--- src/rtl/systolic_mm_engine_param.sv ---
// N x N output-stationary systolic matrix multiplier with a LOAD/COMPUTE/DRAIN controller.
// Optional macro ACCUM_EN: start with accum=1 keeps the previous C and adds A x B to it.
module systolic_mm_engine_param #(
  parameter int N  = 4,
  parameter int DW = 8,
  parameter int AW = 2*DW + $clog2(N)
) (
  input  logic          clk,
  input  logic          rst,
  input  logic          start,
  input  logic          accum,
  input  logic          in_valid,
  output logic          in_ready,
  input  logic [DW-1:0] a_in,
  input  logic [DW-1:0] b_in,
  output logic          out_valid,
  input  logic          out_ready,
  output logic [AW-1:0] c_out,
  output logic          busy,
  output logic          done
);

  localparam int NN = N*N;
  localparam int KW = $clog2(NN);
  localparam int TW = $clog2(3*N-2);
  localparam logic [KW-1:0] K_LAST = KW'(NN-1);
  localparam logic [TW-1:0] T_LAST = TW'(3*N-3);

  // Handshakes: a transfer happens on a rising edge where valid and ready are both high;
  // the engine raises in_ready only in LOAD and out_valid only in DRAIN, and holds c_out while stalled.

  typedef enum logic [1:0] {S_IDLE, S_LOAD, S_COMPUTE, S_DRAIN} state_t;
  state_t state;

  logic [KW-1:0] k_cnt;
  logic [KW-1:0] m_cnt;
  logic [TW-1:0] t_cnt;
  logic [DW-1:0] a_buf [NN];
  logic [DW-1:0] b_buf [NN];
  logic [DW-1:0] a_edge [N];
  logic [DW-1:0] b_edge [N];
  logic [DW-1:0] a_fwd [N][N];
  logic [DW-1:0] b_fwd [N][N];
  logic [AW-1:0] c_flat [NN];

  logic keep_acc;
  logic clr_acc;
  logic run;

`ifdef ACCUM_EN
  assign keep_acc = accum;
`else
  logic unused_accum;
  assign unused_accum = accum;
  assign keep_acc = 1'b0;
`endif

  assign clr_acc = (state == S_IDLE) && start && !keep_acc;
  assign run     = (state == S_COMPUTE);

  // Skewed edge feed: row i / column j start i / j cycles late, zeros outside the window.
  int d;
  logic [KW-1:0] idx;
  always_comb begin
    d   = 0;
    idx = '0;
    for (int i = 0; i < N; i++) begin
      a_edge[i] = '0;
      b_edge[i] = '0;
    end
    if (run) begin
      for (int i = 0; i < N; i++) begin
        d = int'(t_cnt) - i;
        if (d >= 0 && d < N) begin
          idx       = KW'(i*N + d);
          a_edge[i] = a_buf[idx];
          idx       = KW'(d*N + i);
          b_edge[i] = b_buf[idx];
        end
      end
    end
  end

  for (genvar i = 0; i < N; i++) begin : g_row
    for (genvar j = 0; j < N; j++) begin : g_col
      logic [DW-1:0] a_w, b_w, a_q, b_q;
      logic [AW-1:0] acc_q, prod;

      if (j == 0) begin : g_a_edge
        assign a_w = a_edge[i];
      end else begin : g_a_pipe
        assign a_w = a_fwd[i][j-1];
      end
      if (i == 0) begin : g_b_edge
        assign b_w = b_edge[j];
      end else begin : g_b_pipe
        assign b_w = b_fwd[i-1][j];
      end

      assign prod = AW'(a_w) * AW'(b_w);

      always_ff @(posedge clk or posedge rst) begin
        if (rst) begin
          a_q   <= '0;
          b_q   <= '0;
          acc_q <= '0;
        end else if (run) begin
          a_q   <= a_w;
          b_q   <= b_w;
          acc_q <= acc_q + prod;
        end else begin
          a_q <= '0;
          b_q <= '0;
          if (clr_acc) acc_q <= '0;
        end
      end

      assign a_fwd[i][j]    = a_q;
      assign b_fwd[i][j]    = b_q;
      assign c_flat[i*N+j]  = acc_q;
    end
  end

  always_ff @(posedge clk or posedge rst) begin
    if (rst) begin
      state     <= S_IDLE;
      in_ready  <= 1'b0;
      out_valid <= 1'b0;
      busy      <= 1'b0;
      done      <= 1'b0;
      c_out     <= '0;
      k_cnt     <= '0;
      m_cnt     <= '0;
      t_cnt     <= '0;
      for (int n = 0; n < NN; n++) begin
        a_buf[n] <= '0;
        b_buf[n] <= '0;
      end
    end else begin
      done <= 1'b0;
      case (state)
        S_IDLE: begin
          if (start) begin
            state    <= S_LOAD;
            in_ready <= 1'b1;
            busy     <= 1'b1;
            k_cnt    <= '0;
          end
        end
        S_LOAD: begin
          if (in_valid) begin
            a_buf[k_cnt] <= a_in;
            b_buf[k_cnt] <= b_in;
            if (k_cnt == K_LAST) begin
              state    <= S_COMPUTE;
              in_ready <= 1'b0;
              t_cnt    <= '0;
            end else begin
              k_cnt <= k_cnt + 1'b1;
            end
          end
        end
        S_COMPUTE: begin
          // PE(0,0) finished long ago, so C[0][0] is safe to register on the last compute edge.
          if (t_cnt == T_LAST) begin
            state     <= S_DRAIN;
            out_valid <= 1'b1;
            m_cnt     <= '0;
            c_out     <= c_flat[0];
          end else begin
            t_cnt <= t_cnt + 1'b1;
          end
        end
        S_DRAIN: begin
          if (out_ready) begin
            if (m_cnt == K_LAST) begin
              state     <= S_IDLE;
              out_valid <= 1'b0;
              busy      <= 1'b0;
              done      <= 1'b1;
            end else begin
              m_cnt <= m_cnt + 1'b1;
              c_out <= c_flat[m_cnt + 1'b1];
            end
          end
        end
        default: state <= S_IDLE;
      endcase
    end
  end

endmodule

--- config.mk ---
export PLATFORM = asap7
export DESIGN_NAME = systolic_mm_engine_param
export DESIGN_NICKNAME = d
export VERILOG_FILES = /design/src/rtl/systolic_mm_engine_param.sv
export SDC_FILE = /design/constraint.sdc
export NUM_CORES = 2
export LEC_CHECK = 0
export BUFFER_PORTS_ARGS = -buffer_cell BUFx4_ASAP7_75t_R
export CAP_MARGIN = 20
export CORE_MARGIN = 1
export CORE_UTILIZATION = 55
export CORNER = BC
export CTS_BUF_LIST = BUFx4_ASAP7_75t_R BUFx8_ASAP7_75t_R
export DETAILED_ROUTE_END_ITERATION = 6
export GPL_TIMING_DRIVEN = 0
export PLACE_DENSITY = 0.69
export REMOVE_ABC_BUFFERS = 1
export SLEW_MARGIN = 15
export SYNTH_ARGS = -nofsm -noshare
export SYNTH_HDL_FRONTEND = slang
export SYNTH_SLANG_ARGS = --single-unit
--- constraint.sdc ---
# times in ps, capacitances in fF
create_clock -name clk -period 2810 [get_ports clk]
set_input_delay 562 -clock clk [delete_from_list [all_inputs] [get_ports clk]]
set_output_delay 562 -clock clk [all_outputs]
set_load 0.5 [all_outputs]
; ---- Word-level counts from Yosys, hierarchy flattened
; Index checks and enable logic that the tools add are counted.
[op_classes]
addsub = 28
n_mul = 16
magnitude_cmp = 19
n_eq_ne = 15
muxes = 117
bitwise = 10
n_reduce_logical = 20
[ops]
columns = cell, count
row1 = $mux 18, 22
row2 = $mux 8, 49
row3 = $add 18x16->18, 16
row4 = $bmux 8 s4, 8
row5 = $bwmux 128, 2
row6 = $mul 8x8->16, 16
row7 = $bmux 18 s4, 1
row8 = $mux 32, 2
row9 = $ge 5x5->1 const B, 10
row10 = $not 4->5, 10
row11 = $mux 4, 9
row12 = $pmux 18 s2, 1
row13 = $demux 8 s4, 1
row14 = $pmux 4 s2, 3
row15 = $reduce_and 4->1, 6
row16 = $ne 2x2->1 const B, 8
row17 = $ge 5x1->1 const B, 3
row18 = $lt 5x4->1 const B, 3
row19 = $add 4x1->4 const B, 3
row20 = $eq 4x4->1 const B, 3
row21 = $mux 2, 6
row22 = $reduce_bool 2->1, 5
row23 = $sub 4x2->5 const B, 2
row24 = $mux 1, 9
row25 = other kinds (17), 27
[word_totals]
regBits = 772
in_bits = 22
output_inout_bits = 22
elab_cells = 306

; ---- Longest topological paths before layout
[depth]
word_depth = 11
depth_mapped = 34
ltp_nobuf = 29

; ---- Worst setup path before layout
; OpenSTA, ideal clock, no wires.
[synth_path]
kind = flip-flop to flip-flop
start = register t_cnt[1]
end = register g_row[3].g_col[0].acc_q[16]
setup_ps = 14.9
arrival_ps = 771.7
required_ps = 2795.1
slack_ps = 2023.4
path_stages_with_launch = 32
path_buffers = 8
period_less_slack_ps = 786.6
cell_sequence = DFFASRHQNx1 > BUFx6f > BUFx4f > BUFx4f > BUFx6f > BUFx2 > BUFx2 > BUFx2 > AO32x1 > OR3x1 > BUFx2 > OR2x2 > FAx1 > XOR2x2 > FAx1 > INVx1 > FAx1 > AND2x2 > OR4x1 > AND3x1 > INVx1 > FAx1 > MAJx2 > MAJx2 > MAJx2 > MAJx2 > MAJx2 > MAJx2 > MAJx2 > MAJx2 > XOR2x2 > AO32x1
[synth_via]
elab_chain_cells = 11
elab_cells_between_ends = 14
cone_classes = 3 x add/sub / 1 x mul / 2 x order compare / 6 x mux / 1 x bitwise / 1 x reduce/logical
[synth_rtl]
columns = element, line_no
row1 = start: declaration, 37  ; logic [TW-1:0] t_cnt;
row2 = start signal: assignment, 171  ; t_cnt <= t_cnt + 1'b1;
row3 = $sub 4x2->5 *, 73  ; d = int'(t_cnt) - i;
row4 = $add 3x4->4, 75  ; idx = KW'(i*N + d);
row5 = $not 4->5 (not written as such), 76  ; a_edge[i] = a_buf[idx];
row6 = $bmux 8 s4, 76
row7 = $mux 8 (not written as such) (2 in series), 76
row8 = $mux 8 *, 74  ; if (d >= 0 && d < N) begin
row9 = $mux 32 *, 71  ; if (run) begin
row10 = $mul 8x8->16 *, 100  ; assign prod = AW'(a_w) * AW'(b_w);
row11 = $add 18x16->18 *, 110  ; acc_q <= acc_q + prod;
row12 = $mux 18 *, 107  ; end else if (run) begin
row13 = end signal: assignment, 110
row14 = end: declaration, 87  ; logic [AW-1:0] acc_q, prod;
; Mark *: on every way between the ends. The rest lies on a longest branch, timed or not. The select of a mux whose other input is x is not followed.
; A chain may end at the register's enable or synchronous reset.

; ---- Worst setup path after layout
[layout_path]
start = register t_cnt[0]
end = register g_row[3].g_col[0].acc_q[16]
; Same word-level chain as after synthesis.

==> results.md <==
- Register area share after synthesis: 27.4%
- CP startpoint kind: flip-flop
- CP required: 2876 ps
- CTS Buf Count: 96
- Slew HR: 25.7%
- Hold Crit Class: reg2reg
- Cell variety after synth: 53
- DR vias/cell: 7.86
- Adder-Cell Fraction of Synth Area: 18.3%
- Reg clk slew, reported paths: 11 ps
- Complex-gate fraction of the synthesized area: 14.2%
- Peak supply drop: 2.85 mV
- Share of layout cells above drive strength 1: 29.6%
- M2 Routed Length: 8050 um
- Clk Tree Root Cell: BUFx8
- Ant diodes: 0
- Filler cells: 10000
- Buf/Inv on CP: 6
- Vias: 71800
- Area of the multi-input gates: 679 um^2
- Final nets: 9472
- Mapped Area: 1070 um^2
- Final Hold Fails: 0
- Pin count of the biggest net entering global routing: 53
- Synth Register Bits: 772
- Setup WS pre-CTS: 1943 ps
- Synth Warn #: 1
- Die Ht: 46.1 um
- Critical Path AT: 931 ps
- Dpl hpwl: 18800 um
- RSZ-0062 raised after global routing: false
- Most frequent cells in the layout: 1306 x INVx1, 835 x NOR2x1, 793 x FAx1
- Gate Count Post-Synth: 8149
- Crit. End Element: flip-flop
- Post-CTS setup repair buffer count: 0
- Most common cell on crit path: MAJx2
- Final period util: 30.8%
- CTS tree: done
- Post-CTS resize count: 0
- Total gr overflow: 0
- Cts hold-fix bufs: 0
- FP Rows: 162
- Initial Util: 55.5%
- Total length of routed wires: 24300 um
- Maxcap violations: 0
- Max Fclk: 1160 MHz
- PwrDens: 2080 nW/um^2
- XOR/XNOR Fraction of Synth Area: 10.8%
- Drt wl/cell: 2.66 um
- Io pins: 44
- Register area: 293 um^2
- DR iter-0 viols: 1846
- Die Wd: 46.1 um
- Area of the die: 2120 um^2
- Post-layout instance area: 1140 um^2
- Cell Area, Placed: 1110 um^2
- Clock Latency Late Sink: 88 ps
- DRC Markers: 0
- M3 wire length: 12700 um
- Critical-path top delay cell: DFFASRHQNx1
- Clk sinks: 772
- M4 WL post-DR: 3050 um
- Global placement routability congestion: 0.626
- Most common cell after layout, fill and taps aside: INVx1
- Core area: 1930 um^2
- Simple-Gate Fraction of Synth Area: 20.3%
- Worst slew pin tran: 238 ps
- Htree depth: 3
- Tmin final: 865 ps
- Total track usage: 13.8%
- Worst Slack Setup Final: 1945 ps
- Routed Antenna Nets: 0
- First-pass detailed-route iteration total: 7
- Run status: finished, final reports clean
- Final max-slew violation count: 0
- Skew final: 11.2 ps
- First-pass GRT wire length: 37100 um
- Crit path max fanout: 39
- Main combinational cell family by area after synthesis: simple AND/OR/NAND/NOR gates
- Critical Path Max Stage Delay: 70 ps
- Setup TNS: 0 ps
- Number of global-route vias before repair: 66000
- LEAKAGE: 725 nW
- Longest Clk Path Bufs: 3
- Area grow syn2layout: 6.26%
- Final setup fails: 0
- CP top delay family: adder cells
- Syn Area/Cell: 0.131 um^2
- Top Layer Used: M7
- Kind of critical path: reg2reg
- Port Buffers: 42
-- synthesized netlist by cell type (all sizes together) --
master	instances	area (um^2)
INV	1314	57.5
NOR2	835	73.0
FA	793	162
DFFASRHQN	772	293
NAND2	601	52.6
XNOR2	541	87.0
BUF	518	39.0
OR2	452	39.5
OA21	373	38.1
OA211	281	32.8
MAJ	254	33.3
OR3	204	17.8
AO21	199	17.4
XOR2	177	28.4
AO32	160	18.7
AND3	140	12.3
AND2	130	11.5
OAI22	114	16.6
OAI21	106	12.4
OR4	40	4.10
OA22	23	3.35
AOI21	20	2.33
NOR3	17	2.73
AND4	15	1.55
AOI22	10	1.46
AO211	9	2.10
AND5	7	0.991
AO221	6	0.875
AO22	6	0.787
AOI211	6	1.05
OA31	6	1.31
NAND3	4	0.642
OA221	4	0.933
AOI221	3	0.612
AO222	2	0.350
OA222	2	0.350
OR5	2	0.233
AO31	1	0.233
OA33	1	0.146
TIEHI	1	0.0437
-- through the flow --
stage               hold slack (ps)  power, W  cells  util [%]
floorplan                      36.8   0.00182   8402         -
global placement               37.8   0.00211   8850      56.1
detailed placement             38.1   0.00197   8955      57.5
CTS                            38.4   0.00236   9126      58.9
global route                   39.5   0.00243   9136      59.0
finish                         38.2   0.00237   9136      59.0
-- layout make-up --
cell class | instances | share of cell area (%)
Clock buffer | 142 | 2.03
Inverter | 1314 | 5.07
Tap cell | 406 | 1.04
Sequential cell | 772 | 25.8
Multi-Input combinational cell | 5544 | 59.8
Tie cell | 772 | 2.97
Timing Repair Buffer | 157 | 2.96
Clock inverter | 29 | 0.308
-- metal layers --
| metal | GRT usage [%] | vias up |
|---|---|---|
| M7 | 0 | - |
| M6 | 0 | 4 |
| M5 | 2.14 | 22 |
| M4 | 3.31 | 343 |
| M3 | 29.5 | 4766 |
| M2 | 32.3 | 42400 |
| M1 | - | 24200 |
-- power by group --
| group | switching [W] | internal [W] |
|---|---|---|
| logic | 0.000801 | 0.000663 |
| clock network | 0.000169 | 0.000216 |
| registers | 0.000118 | 0.000399 |
| total | 0.00109 | 0.00128 |
-- worst reg2reg max path: stages, from the launching register on --
cell	delay (ps)
DFFASRHQNx1	70
BUFx12f	26
INVx2	43
BUFx16f	32
OA211x2	49
OAI21x1	44
OR2x2	35
FAx1	46
FAx1	37
INVx1	15
FAx1	32
INVx1	15
FAx1	68
AND2x2	33
OR4x1	27
AND3x1	19
INVx1	14
FAx1	22
MAJx2	29
MAJx2	23
MAJx2	22
MAJx2	23
MAJx2	22
MAJx2	21
MAJx2	21
MAJx2	20
XOR2x2	24
AO32x1	17
-- flip-flops by register name (all words and copies together), names as in the netlist, 4 cells and up --
| register | count |
|---|---|
| k_cnt | 4 |
| g_row.g_col.b_q | 96 |
| c_out | 18 |
| g_row.g_col.acc_q | 288 |
| a_buf | 128 |
| m_cnt | 4 |
| g_row.g_col.a_q | 96 |
| b_buf | 128 |
| t_cnt | 4 |
-- logic make-up (layout without fill, tap and decap cells) --
kind of cell               after synthesis  count (layout)
adders and majority gates             1047            1047
xor gates and xnor gates               718             718
other                                    1             772
and+or+nand+nor                       2447            2447
AOI/OAI and AO/OA                     1332            1332
buffers and inverters                 1832            1642
DFF                                    772             772
-- worst paths after layout --
check / slack [ps] / startpoint / endpoint / cells after the start
max in group asynchronous: 2059 / rst / g_row[2].g_col[1].acc_q[15] / 7
max: 1945 / t_cnt[0] / g_row[3].g_col[0].acc_q[16] / 27
min: 38 / g_row[3].g_col[0].acc_q[17] / g_row[3].g_col[0].acc_q[17] / 1
max reg2reg: 1945 / t_cnt[0] / g_row[3].g_col[0].acc_q[16] / 27
min in group asynchronous: 495 / rst / b_buf[31] / 2
min reg2reg: 38 / g_row[3].g_col[0].acc_q[17] / g_row[3].g_col[0].acc_q[17] / 1
(Power assumes the default switching activity.)
